<file path="config.mk">
export PLATFORM = ihp-sg13g2
export DESIGN_NAME = ps2_letter_decoder
export DESIGN_NICKNAME = d
export VERILOG_FILES = /design/src/rtl/ps2_letter_decoder.sv
export SDC_FILE = /design/constraint.sdc
export NUM_CORES = 1
export LEC_CHECK = 0
export BUFFER_PORTS_ARGS = -buffer_cell sg13g2_buf_2
export CAP_MARGIN = 40
export CORE_MARGIN = 24
export CORE_UTILIZATION = 55
export DETAILED_ROUTE_END_ITERATION = 6
export PLACE_DENSITY = 0.78
export SLEW_MARGIN = 20
export SYNTH_ARGS = -nofsm -noshare
export SYNTH_HDL_FRONTEND = slang
export SYNTH_SLANG_ARGS = --single-unit
</file>
<file path="constraint.sdc">
create_clock -name clk_in -period 4.8 [get_ports clk_in]
set_input_delay 0.24 -clock clk_in [delete_from_list [all_inputs] [get_ports clk_in]]
set_output_delay 0.24 -clock clk_in [all_outputs]
set_load 0.05 [all_outputs]
</file>
<file path="src/rtl/ps2_letter_decoder.sv">
// PS/2 set-2 receiver decoding letter keys into codes A=1..Z=26.
// Define PS2_TYPEMATIC_EN to strobe again on auto-repeat of the held key.
module ps2_letter_decoder #(
  parameter int TIMEOUT_CYCLES = 20000
) (
  input  logic       clk_in,
  input  logic       rst_in,
  input  logic       ps2_clk_in,
  input  logic       ps2_data_in,
  output logic       key_valid_out,
  output logic [4:0] key_letter_out,
  output logic [4:0] key_held_out,
  output logic       frame_err_out
);

  localparam int TMO_W = $clog2(TIMEOUT_CYCLES + 1);

`ifdef PS2_TYPEMATIC_EN
  localparam bit REPEAT_EN = 1'b1;
`else
  localparam bit REPEAT_EN = 1'b0;
`endif

  typedef enum logic [1:0] {
    IDLE,
    SHIFT,
    CHECK
  } rx_state_t;

  rx_state_t  state;
  logic       clk_s1, clk_s2, clk_prev;
  logic       dat_s1, dat_s2;
  logic [10:0] frame;
  logic [3:0] bit_cnt;
  logic [TMO_W-1:0] tmo_cnt;
  logic       brk, ext;

  logic       fall;
  logic       frame_ok;
  logic [7:0] rx_byte;
  logic [4:0] rx_letter;

  function automatic logic [4:0] letter_of(input logic [7:0] code);
    logic [4:0] l;
    case (code)
      8'h1C: l = 5'd1;   8'h32: l = 5'd2;
      8'h21: l = 5'd3;   8'h23: l = 5'd4;
      8'h24: l = 5'd5;   8'h2B: l = 5'd6;
      8'h34: l = 5'd7;   8'h33: l = 5'd8;
      8'h43: l = 5'd9;   8'h3B: l = 5'd10;
      8'h42: l = 5'd11;  8'h4B: l = 5'd12;
      8'h3A: l = 5'd13;  8'h31: l = 5'd14;
      8'h44: l = 5'd15;  8'h4D: l = 5'd16;
      8'h15: l = 5'd17;  8'h2D: l = 5'd18;
      8'h1B: l = 5'd19;  8'h2C: l = 5'd20;
      8'h3C: l = 5'd21;  8'h2A: l = 5'd22;
      8'h1D: l = 5'd23;  8'h22: l = 5'd24;
      8'h35: l = 5'd25;  8'h1A: l = 5'd26;
      default: l = 5'd0;
    endcase
    return l;
  endfunction

  always_ff @(posedge clk_in or posedge rst_in) begin
    if (rst_in) begin
      clk_s1   <= 1'b1;
      clk_s2   <= 1'b1;
      clk_prev <= 1'b1;
      dat_s1   <= 1'b1;
      dat_s2   <= 1'b1;
    end else begin
      clk_s1   <= ps2_clk_in;
      clk_s2   <= clk_s1;
      clk_prev <= clk_s2;
      dat_s1   <= ps2_data_in;
      dat_s2   <= dat_s1;
    end
  end

  // Frame is shifted in from the top: bit 0 start, 8:1 data, 9 parity, 10 stop
  assign fall      = !clk_s2 && clk_prev;
  assign rx_byte   = frame[8:1];
  assign frame_ok  = !frame[0] && frame[10] && (^frame[9:1]);
  assign rx_letter = letter_of(rx_byte);

  always_ff @(posedge clk_in or posedge rst_in) begin
    if (rst_in) begin
      state          <= IDLE;
      frame          <= '0;
      bit_cnt        <= '0;
      tmo_cnt        <= '0;
      brk            <= 1'b0;
      ext            <= 1'b0;
      key_valid_out  <= 1'b0;
      key_letter_out <= '0;
      key_held_out   <= '0;
      frame_err_out  <= 1'b0;
    end else begin
      key_valid_out <= 1'b0;
      frame_err_out <= 1'b0;
      unique case (state)
        IDLE: begin
          tmo_cnt <= '0;
          if (fall) begin
            frame   <= {dat_s2, frame[10:1]};
            bit_cnt <= 4'd1;
            state   <= SHIFT;
          end
        end
        SHIFT: begin
          if (fall) begin
            frame   <= {dat_s2, frame[10:1]};
            bit_cnt <= bit_cnt + 4'd1;
            tmo_cnt <= '0;
            if (bit_cnt == 4'd10) state <= CHECK;
          end else if (tmo_cnt == TMO_W'(TIMEOUT_CYCLES - 1)) begin
            state         <= IDLE;
            tmo_cnt       <= '0;
            frame_err_out <= 1'b1;
            brk           <= 1'b0;
            ext           <= 1'b0;
          end else begin
            tmo_cnt <= tmo_cnt + 1'b1;
          end
        end
        CHECK: begin
          state   <= IDLE;
          tmo_cnt <= '0;
          if (!frame_ok) begin
            frame_err_out <= 1'b1;
            brk           <= 1'b0;
            ext           <= 1'b0;
          end else if (rx_byte == 8'hF0) begin
            brk <= 1'b1;
          end else if (rx_byte == 8'hE0) begin
            ext <= 1'b1;
          end else begin
            brk <= 1'b0;
            ext <= 1'b0;
            if (!ext && rx_letter != 5'd0) begin
              if (!brk) begin
                if (rx_letter != key_held_out || REPEAT_EN) begin
                  key_valid_out  <= 1'b1;
                  key_letter_out <= rx_letter;
                end
                key_held_out <= rx_letter;
              end else if (rx_letter == key_held_out) begin
                key_held_out <= 5'd0;
              end
            end
          end
        end
        default: state <= IDLE;
      endcase
    end
  end

endmodule

</file>
---- Word-level counts from Yosys, hierarchy flattened ----
Memories as Yosys holds them, arrays and structs flattened.
Index checks and enable logic that the tools add are counted.
storage, ports and cells
  register bits after elaboration ......... 51
  ROM bits ................................ 640
  word-level logic and storage cells ...... 95
  memories ................................ 1
memories
  memory            words  width  rd ports  clocked after memory_dff  wr ports  line  source
  (name not given)  128    5      1         0                         0         45    case (code)
cells by class
  add/sub/neg operators ................... 2
  eq/ne operators ......................... 17
  muxes and demuxes ....................... 35
  bitwise operators ....................... 3
  reductions and logical operators ........ 22
operators by type and width
  kind                     number
  $mux W15                 2
  $pmux W15 S2             1
  $mux W1                  18
  $eq A8 B8 Y1 const B     2
  $add A15 B1 Y15 const B  1
  $eq A15 B15 Y1 const B   1
  $mux W5                  3
  $ne A3 B3 Y1 const B     3
  $reduce_xor A9 Y1        1
  $mux W2                  4
  $mux W4                  2
  $ne A2 B2 Y1 const B     4
  $pmux W4 S2              1
  $reduce_and A4 Y1        2
  $reduce_and A7 Y1        1
  $pmux W1 S2              3
  $reduce_and A3 Y1        2
  $reduce_and A6 Y1        1
  $reduce_bool A2 Y1       3
  $eq A5 B5 Y1             1
  $ne A5 B5 Y1             1
  $reduce_bool A5 Y1       1
  $add A4 B1 Y4 const B    1
  $eq A4 B4 Y1 const B     1
  other kinds (11)         19

---- Depth between registers and ports, before layout ----
Gate-level depths: netlist of the first run.
An unclocked memory read counts as a cell.
  word-level depth ........................ 10
  gate-level depth with buffers ........... 10
  depth with buffers taken out ............ 8

---- Worst setup path after synthesis of the first run ----
Ideal clock, no wire load.
  path kind ............................... reg2reg
  from .................................... register frame[5]
  to ...................................... register key_letter_out[1]
  arrival ................................. 1.394 ns
  data required time ...................... 4.676 ns
  slack ................................... 3.283 ns
  cell stages (with the launch flop) ...... 10
  path buffers ............................ 1
  period minus slack after synthesis ...... 1.517 ns
  path through ............................ dfrbpq_1 > buf_2 > inv_1 > nor2_1 > o21ai_1 > nand3_1 > or4_1 > nand2_2 > mux2_1 > or4_1
between the ends
  longest elaborated chain between the ends .. 5
  elaborated cells on any way between the ends .. 12
  classes of those cells .................. eq/ne: 3; mux: 1; bitwise: 2; reduce/logical: 5; memory: 1
ends and longest elaborated chain
  item                                line  source
  start: declaration                  33    logic [10:0] frame;
  start signal: assignment            105   frame <= {dat_s2, frame[10:1]};
  start signal: assignment            112   frame <= {dat_s2, frame[10:1]};
  $mem_v2 Z128 W5                     n/a
  $mux W5                             45
  $reduce_bool A5 Y1                  140   if (!ext && rx_letter != 5'd0) begin
  $logic_and A1 B1 Y1                 140
  $reduce_and A7 Y1 (no source line)  n/a
  end signal: assignment              144   key_letter_out <= rx_letter;
  end: declaration                    11    output logic [4:0] key_letter_out,
Parallel ways exist; a longest one is shown, timed or not.
A chain may end at the register's enable or synchronous reset.

---- Worst setup path in the final report of the first run ----
  from .................................... register frame[4]
  to ...................................... register key_letter_out[1]
The elaborated chain is that of the path after synthesis.

==> results of run 1 <==
## report_power, final
group          total (mW)  internal [mW]  switching (mW)
clock network       0.161         0.0722          0.0886
registers           0.655          0.626          0.0285
logic               0.276          0.107           0.169
total                1.09          0.806           0.286
## critical path: stages, from the launching register on
cell and delay, ps:
dfrbpq_1 220, buf_1 180, buf_1 180, or2_1 110, nor2_1 40, o21ai_1 130, nand3_1 230, or4_1 310
nand2_2 110, mux2_1 180, or4_1 180
## cells in the final DEF, fill, tap and decap left out, drive strengths merged
master	count
and4	5
nor3	5
nor2b	10
nand4	5
a22oi	10
nor2	36
a21o	2
a21oi	15
nand3b	6
mux2	10
dfrbpq	51
buf	47
xor2	3
inv	23
or4	3
or2	6
or3	3
o21ai	46
nand2	40
nand3	19
nor4	6
nand2b	13
xnor2	18
and2	13
## per-layer routing
| metal | routed length [um] | vias up |
|---|---|---|
| Metal5 | 2 | - |
| Metal4 | 401 | 2 |
| Metal3 | 3880 | 68 |
| Metal2 | 4280 | 1136 |
| Metal1 | - | 1333 |
## worst paths after layout
kind	start	to	slack, ps	cells past startpoint
setup / recovery	frame[4]	key_letter_out[1]	2800	10
hold / removal	ps2_clk_in	clk_s1	110	2
setup reg to reg	frame[4]	key_letter_out[1]	2800	10
hold reg to reg	dat_s1	dat_s2	200	0
max in group asynchronous	rst_in	frame[1]	3590	6
min in group asynchronous	rst_in	tmo_cnt[14]	290	2
## area by class of cell
cell class,count,area share
multi-input cells,274,0.470
flip-flops and latches,51,0.433
repair buffers,38,0.0525
clock buffers,9,0.0227
inverters,18,0.0170
clock inverters,5,0.00472
## logic make-up (layout without fill, tap and decap cells)
family / after synthesis / after routing / share of synthesized area
and+or+nand+nor: 170 / 170 / 0.279
AOI/OAI and AO/OA: 73 / 73 / 0.126
DFF: 51 / 51 / 0.455
buffers and inverters: 34 / 70 / 0.0512
xor gates and xnor gates: 21 / 21 / 0.0555
muxes: 10 / 10 / 0.0331
## through the flow
step                worst slack, ps  hold WS, ps
finish                         2800          109
global route                   2530         83.5
CTS                            2830         97.5
detailed placement             2840          184
global placement               2880          184
floorplan                      3280          184
## flip-flops by register name, summed over array words and instances, names as in the netlist, 2 cells and up
signal,flops
tmo_cnt,15
frame,11
key_held_out,5
key_letter_out,5
bit_cnt,4
state,2
==> results.txt, run 1 <==
top-area cell type share of the netlist area: 0.455
area of the multi-input gates: 2710 sq um
fin util: 0.611
Final setup viols: 0
Post-Route WL: 8560 um
# IOs: 16
port bufs: 15
CORE AREA: 9430 sq um
drt via density: 6.43
largest net degree at the start of global routing: 9
DRC errors left: 0
final instance area: 5770 sq um
post-placement cell count: 381
CP startpoint kind: flop
top cell type by total area after synthesis: dfrbpq_1
Die Span Y: 148 um
sequential area share after synthesis: 0.455
postcts setup bufs: 0
Area Overhead vs Synth: 5.06%
pins over their fanout limit: 0
ANT nets after route: 0
Tcrit/Tclk final: 0.416
# fillers: 496
first-pass GRT wire length: 14800 um
CTS H-tree lvls: 3
count leader, synth: dfrbpq_1
gr busiest metal: Metal2
slew margin rel.: 0.869
diodes inserted: 0
Initial Util: 0.582
Synth top cells by count: 51 x dfrbpq_1, 46 x o21ai_1, 38 x nand2_1
CTS buffer count: 9
Critical Path RT: 4910 ps
DR vias: 2539
Yosys warnings: 1
synth top area cells: dfrbpq_1 46%, o21ai_1 7.6%, nand2_1 5.0%
CTS tree: done
Max Cap Viol: 0
TritonRoute pass-1 iters: 4
die area: 21900 sq um
Die X: 148 um
status: complete, no violations
clock buffer depth: 2
Hold Vio Cnt, Final: 0
vias in the first global route: 2569
layout cell share with drive strength beyond 1: 0.0785
total power: 1.09 mW
Synth Register Bits: 51
Crit Path Class: reg2reg
area of the mapped netlist: 5490 sq um
hpwl dp: 6590 um
Post-Syn Nets: 363
GR Util Metal2: 0.143
hold buffer count at cts: 0
worst-skew pair later-pin latency: 230 ps
drt initial violations: 205
clock root buffer: buf_4
Worst Path Arrival: 2110 ps
setup tns final: 0 ps
Placer Congestion: 0.486
Top FF cell, synth: dfrbpq_1
Metal4 usage: 0
gr usage total: 0.0570
Core Rows: 25
DR WL/cell: 21.7 um
Post-Syn Instances: 359
RSZ-0062 raised after global routing: no
fin cells: 395
initial antenna violation count: 0
Slew Limit Fails: 0
post-CTS resize count: 0
clk slew on worst S/H paths: 50 ps
clk_skew: 3.78 ps
HP Class: in2reg
pwr dens: 189 nW/um^2
Register Area: 2500 sq um
Final nets: 396
Final min period: 2000 ps
grt ovf: 0
Tap Cells: 0
GR Util Metal3: 0.0910
syn_area_per_cell: 15.3 sq um
Max rail drop VDD: 0.00167 V
worst-margin pin slew: 329 ps
CTS sink cnt: 51
Max Freq: 501 MHz
Unique masters post-synth: 32
placed cell area: 5610 sq um
LEAKAGE: 255 nW
Worst Path Max Fanout: 8
Worst Setup End Kind: flop
No activity file was read; power rests on OpenSTA's default activity.
==> inputs of run 2 (changes only) <==
--- a/config.mk
+++ b/config.mk
@@ -10,7 +10,7 @@
 export CORE_MARGIN = 24
 export CORE_UTILIZATION = 55
 export DETAILED_ROUTE_END_ITERATION = 6
-export PLACE_DENSITY = 0.78
+export PLACE_DENSITY = 0.81
 export SLEW_MARGIN = 20
 export SYNTH_ARGS = -nofsm -noshare
 export SYNTH_HDL_FRONTEND = slang
==> constraint.sdc (replaced) <==
create_clock -name clk_in -period 1.7 [get_ports clk_in]
set_input_delay 0.085 -clock clk_in [delete_from_list [all_inputs] [get_ports clk_in]]
set_output_delay 0.085 -clock clk_in [all_outputs]
set_load 0.05 [all_outputs]
==> run 2 against run 1 <==
Compared with the run above: sequential cell count unchanged; die area unchanged; register-to-register slack worse by 2800 ps; combinational power rose to 3.2 times the previous value; first-iteration DRC count up 26%; largest cell class unchanged; via count up 4.9%.
==> results.txt, run 2 (same netlist as run 1, synthesis figures left out) <==
CTS sink cnt: 51 (unchanged)
clk slew on worst S/H paths: 50 ps (about the same)
diodes inserted: 0 (unchanged)
Final setup viols: 0 (unchanged)
Max Cap Viol: 0 (unchanged)
CP peak stage delay: 250 ps (-60 ps)
worst path cell trace: buf_8 > buf_1 > nor2b_1 > o21ai_1 > a21oi_2 > or4_1 > or4_1 > nand2_2 > mux2_1 > or4_1
initial antenna violation count: 0 (unchanged)
CTS tree: done
clock root buffer: buf_4
CTS H-tree lvls: 3 (unchanged)
HP Class: in2async
# IOs: 16 (unchanged)
clk_skew: 4.04 ps (+0.266 ps)
area of the multi-input gates: 2740 sq um (+1.0%)
DR WL/cell: 20.8 um (-4.2%)
Tap Cells: 0 (unchanged)
TritonRoute pass-1 iters: 4 (unchanged)
Die Span Y: 148 um (unchanged)
die area: 21900 sq um (unchanged)
Crit Reg-Reg Startpoint: frame[1]
status: complete, no violations
fin cells: 429 (+8.6%)
# fillers: 476 (-4.0%)
Slew Limit Fails: 0 (unchanged)
Initial Util: 0.582 (unchanged)
worst-skew pair later-pin latency: 230 ps (about the same)
Core Rows: 25 (unchanged)
Crit Path Class: reg2reg
Buf/Inv on CP: 2 (unchanged)
CTS buffer count: 9 (unchanged)
fin util: 0.649 (+0.0381)
DR vias: 2663 (+4.9%)
Top Metal Used: Metal5
Worst path top cell family by delay: simple AND/OR/NAND/NOR gates
largest reg by FF count: tmo_cnt
Final nets: 430 (+8.6%)
Max Freq: 600 MHz (+20%)
Area Overhead vs Synth: 11.6%
Metal3 wire len: 3830 um (-1.3%)
DRC errors left: 0 (unchanged)
biggest regs: tmo_cnt: 15 flops, frame: 11 flops
grt ovf: 0 (unchanged)
setup tns final: 0 ps (unchanged)
CORE AREA: 9430 sq um (unchanged)
Critical Path RT: 1810 ps (-3100 ps)
RSZ-0062 raised after global routing: yes
largest net degree at the start of global routing: 9 (unchanged)
pwr dens: 524 nW/um^2 (+180%)
post-placement cell count: 400 (+5.0%)
clock buffer depth: 2 (unchanged)
Worst Path Arrival: 1780 ps (-330 ps)
Tcrit/Tclk final: 0.980 (+0.564)
pins over their fanout limit: 0 (unchanged)
Post-Route WL: 8910 um (+4.1%)
Max rail drop VDD: 0.00329 V (+97%)
Crit path top cell by count: or4_1
FF-to-FF End: key_letter_out[1]
port bufs: 15 (unchanged)
CP max-delay cell: or4_1
drt initial violations: 258 (+26%)
max FFs per register: 15 (unchanged)
hpwl dp: 6690 um (+1.5%)
LEAKAGE: 239 nW (-6.4%)
Die X: 148 um (unchanged)
layout cell share with drive strength beyond 1: 0.124 (+0.0451)
hold slack: 116 ps (+7.33 ps)
vias in the first global route: 2597 (+1.1%)
worst-margin pin slew: 289 ps (-39.5 ps)
flop-to-flop setup slack: 30 ps (-2770 ps)
most frequent cells in the layout: 46 x o21ai_1, 46 x dfrbpq_1, 44 x buf_1
first-pass GRT wire length: 14900 um (+0.44%)
reg2reg path depth: 10 (unchanged)
Hold Vio Cnt, Final: 0 (unchanged)
slew margin rel.: 0.885 (+0.0158)
Metal4 wire length: 477 um (+19%)
gr usage total: 0.0581 (+0.00106)
Placer Congestion: 0.494 (+1.5%)
Final min period: 1670 ps (-330 ps)
Register Area: 2510 sq um (+0.36%)
CP startpoint kind: flop
Worst Setup End Kind: flop
drt via density: 6.21 (-3.4%)
Worst Path Max Fanout: 8 (unchanged)
wire length on Metal2: 4580 um (+7.0%)
ANT nets after route: 0 (unchanged)
run 2: changes by cell type in the layout (fill, tap and decap cells not counted), moves of 2 or more:
cell           change
a21oi_1            -2
a21oi_2            +2
buf_1             +21
buf_2              +6
buf_4              +4
dfrbpq_1           -5
dfrbpq_2           +5
dlygate4sd3_1      +2
run 2: per-layer routing:
metal,up-vias,track usage
Metal1,1398,-
Metal3,90,0.0888
Metal4,2,0.00400
Metal5,-,0
Metal2,1173,0.146
run 2: per-stage QoR:
stage / total power, mW / worst slack [ps] / instance area, sq um
floorplan: 2.52 / 183 / 5490
global placement: 2.66 / 94.3 / 5770
detailed placement: 2.68 / 38.7 / 5770
CTS: 3.14 / 19.1 / 5960
global route: 3.39 / -58.7 / 6130
finish: 3.21 / 33.8 / 6130
run 2: area by class of cell:
class                      instances  share of cell area
multi-input combinational        274               0.447
timing repair buffer              72               0.102
clock buffer                       9              0.0213
sequential                        51               0.409
inverter                          18              0.0163
clock inverter                     5             0.00444
run 2: power breakdown:
| part | internal, mW | switching (mW) |
|---|---|---|
| Sequential | 1.78 | 0.0923 |
| Clock | 0.204 | 0.244 |
| Combinational | 0.387 | 0.508 |
run 2: worst register-to-register path, delay by kind of cell, from the launching register on:
| family | cells | stage delay, ps |
|---|---|---|
| compound gates | 2 | 210 |
| simple gates | 5 | 780 |
| mux | 1 | 170 |
| flops | 1 | 200 |
| buf+inv | 2 | 170 |
run 2: worst max-delay path by stage:
stage,start,to,slack [ps],depth (start not counted)
after global routing,frame[1],key_letter_out[1],-60,10
after CTS,frame[2],key_letter_out[0],20,10
after floorplan,frame[5],key_letter_out[1],180,9
after global placement,frame[2],key_letter_out[1],90,9
after detailed placement,frame[2],key_letter_out[0],40,10
final,frame[1],key_letter_out[1],30,10
run 2: repair_timing:
action,in CTS,in global routing
hold buffers,2,0
resized for setup,0,22
setup buffers,0,13
endpoints found under the hold margin,2,0
endpoints found under the setup margin,0,11
==> inputs of run 3 (changes only) <==
--- a/config.mk
+++ b/config.mk
@@ -10,7 +10,7 @@
 export CORE_MARGIN = 24
 export CORE_UTILIZATION = 55
 export DETAILED_ROUTE_END_ITERATION = 6
-export PLACE_DENSITY = 0.81
+export PLACE_DENSITY_LB_ADDON = 0.05
 export SLEW_MARGIN = 20
 export SYNTH_ARGS = -nofsm -noshare
 export SYNTH_HDL_FRONTEND = slang
==> run 3 against run 2 <==
Compared with the run above: register-to-register slack better by 50 ps; sequential power hardly changed; clock power is 4.5% higher; hold slack better by 24 ps.
==> results.txt, run 3 (same netlist as run 1, synthesis figures left out) <==
status: complete, no violations
CP peak stage delay: 200 ps (-50 ps)
CP startpoint kind: flop
DRC errors left: 0 (unchanged)
flop-to-flop setup slack: 90 ps (+50 ps)
pins over their fanout limit: 0 (unchanged)
# IOs: 16 (unchanged)
Final setup viols: 0 (unchanged)
gr usage total: 0.0584 (+0.000368)
grt ovf: 0 (unchanged)
CTS H-tree lvls: 3 (unchanged)
Core Rows: 25 (unchanged)
drt initial violations: 209 (-19%)
TritonRoute pass-1 iters: 4 (unchanged)
slew margin rel.: 0.881 (-0.00372)
first-pass GRT wire length: 15000 um (+0.73%)
reg2reg path depth: 10 (unchanged)
Placer Congestion: 0.486 (-1.6%)
Max Freq: 620 MHz (+3.4%)
Hold Vio Cnt, Final: 0 (unchanged)
total power: 3.30 mW (+2.6%)
worst path cell trace: buf_8 > buf_4 > xnor2_1 > o21ai_1 > a22oi_1 > o21ai_1 > xnor2_1 > and4_1 > a21oi_2 > mux2_1
CTS sink cnt: 51 (unchanged)
wire length on Metal2: 4810 um (+5.1%)
Post-Route WL: 9340 um (+4.8%)
Tcrit/Tclk final: 0.948 (-0.0321)
Worst Setup End Kind: flop
dpl ws: 36.3 ps (-2.42 ps)
hpwl dp: 6940 um (+3.9%)
Die X: 148 um (unchanged)
largest reg by FF count: tmo_cnt
drt via density: 6.21 (about the same)
pwr dens: 531 nW/um^2 (+1.2%)
biggest regs: tmo_cnt: 15 flops, frame: 11 flops
RSZ-0062 raised after global routing: yes
ANT nets after route: 0 (unchanged)
Metal3 wire len: 4170 um (+8.9%)
CTS buffer count: 9 (unchanged)
worst-margin pin slew: 299 ps (+9.33 ps)
most frequent cells in the layout: 46 x o21ai_1, 46 x dfrbpq_1, 39 x buf_1
Max Cap Viol: 0 (unchanged)
LEAKAGE: 235 nW (-1.8%)
Worst setup startpoint: frame[6]
gr busiest metal: Metal2
# fillers: 482 (+1.3%)
critical path depth: 10 (unchanged)
worst-skew pair later-pin latency: 230 ps (about the same)
HP Class: in2async
FF-to-FF End: key_letter_out[0]
Tap Cells: 0 (unchanged)
die area: 21900 sq um (unchanged)
Area Overhead vs Synth: 13.2%
Worst Path Max Fanout: 7 (-1)
Max rail drop VDD: 0.00558 V (+70%)
Slew Limit Fails: 0 (unchanged)
layout cell share with drive strength beyond 1: 0.133 (+0.00932)
diodes inserted: 0 (unchanged)
Critical Path RT: 1810 ps (about the same)
CORE AREA: 9430 sq um (unchanged)
max FFs per register: 15 (unchanged)
DR WL/cell: 21.8 um (+4.8%)
Buf/Inv on CP: 2 (unchanged)
initial antenna violation count: 0 (unchanged)
vias in the first global route: 2587 (-0.39%)
Crit Reg-Reg Startpoint: frame[6]
clk_skew: 3.35 ps (-0.694 ps)
GR Util Metal2: 0.142 (-0.00421)
clock buffer depth: 2 (unchanged)
clock root buffer: buf_4
largest net degree at the start of global routing: 9 (unchanged)
Final min period: 1610 ps (-54.6 ps)
DR vias: 2664 (+0.038%)
GR Util Metal3: 0.0960 (+0.00712)
Final nets: 430 (unchanged)
clk slew on worst S/H paths: 50 ps (about the same)
Metal4 usage: 0.000632 (-0.00337)
Metal4 wire length: 342 um (-28%)
Crit Path Class: reg2reg
Worst Path Arrival: 1730 ps (-50 ps)
CTS tree: done
Worst path top cell family by delay: compound AO/OA/AOI/OAI gates
worst setup path end: key_letter_out[0]
min setup slack post-route: 88.3 ps (+54.6 ps)
Initial Util: 0.582 (unchanged)
CP max-delay cell: dfrbpq_2
port bufs: 15 (unchanged)
Die Span Y: 148 um (unchanged)
run 3: cell types whose count changed in the layout (fill, tap and decap cells not counted):
cell      change
nand2b_2      +1
and4_2        -1
nor2b_2       -1
nand2b_1      -1
buf_8         +3
buf_2         +1
and4_1        +1
buf_1         -5
a21oi_2       -1
inv_1         -1
inv_2         +1
a21oi_1       +1
buf_16        +1
nor2b_1       +1
run 3: where the power goes:
group	internal (mW)	total, mW	switching (mW)
combinational	0.439	0.965	0.526
clock	0.204	0.468	0.264
sequential	1.77	1.86	0.0887
total	2.42	3.30	0.879
run 3: worst min path at each step:
stage,cells past startpoint,slack [ps],endpoint
final,2,140,key_valid_out
after global routing,2,130,key_valid_out
after floorplan,1,140,clk_s1
after CTS,2,140,key_valid_out
after global placement,0,180,clk_s2
after detailed placement,0,190,clk_s2
run 3: area by class of cell:
class	instances	area, sq um	area share
multi-input combinational	274	2730	0.440
sequential	51	2510	0.404
timing repair buffer	72	713	0.115
clock buffer	9	131	0.0210
inverter	18	102	0.0164
clock inverter	5	27.2	0.00438
run 3: metrics by stage:
step	instances	hold slack (ps)	util	setup TNS [ps]	area (sq um)
6_report	429	139	0.658	0	6210
5_1_grt	429	131	0.658	-520	6210
4_1_cts	415	136	0.631	0	5950
3_5_place_dp	399	186	0.611	0	5760
3_3_place_gp	399	184	0.611	0	5760
2_1_floorplan	359	136	-	0	5490
run 3: repair_timing:
item,4_1_cts,5_1_grt
gates resized for setup,0,30
hold buffers,2,0
endpoints found under the hold margin,2,0
setup endpoints to repair,0,11
setup buffers,0,14
run 3: layer usage:
layer   vias to the layer above  part of all wire
Metal2                     1185              0.52
Metal4                        2             0.037
Metal5                        -            0.0013
Metal3                       70              0.45
Metal1                     1407                 -
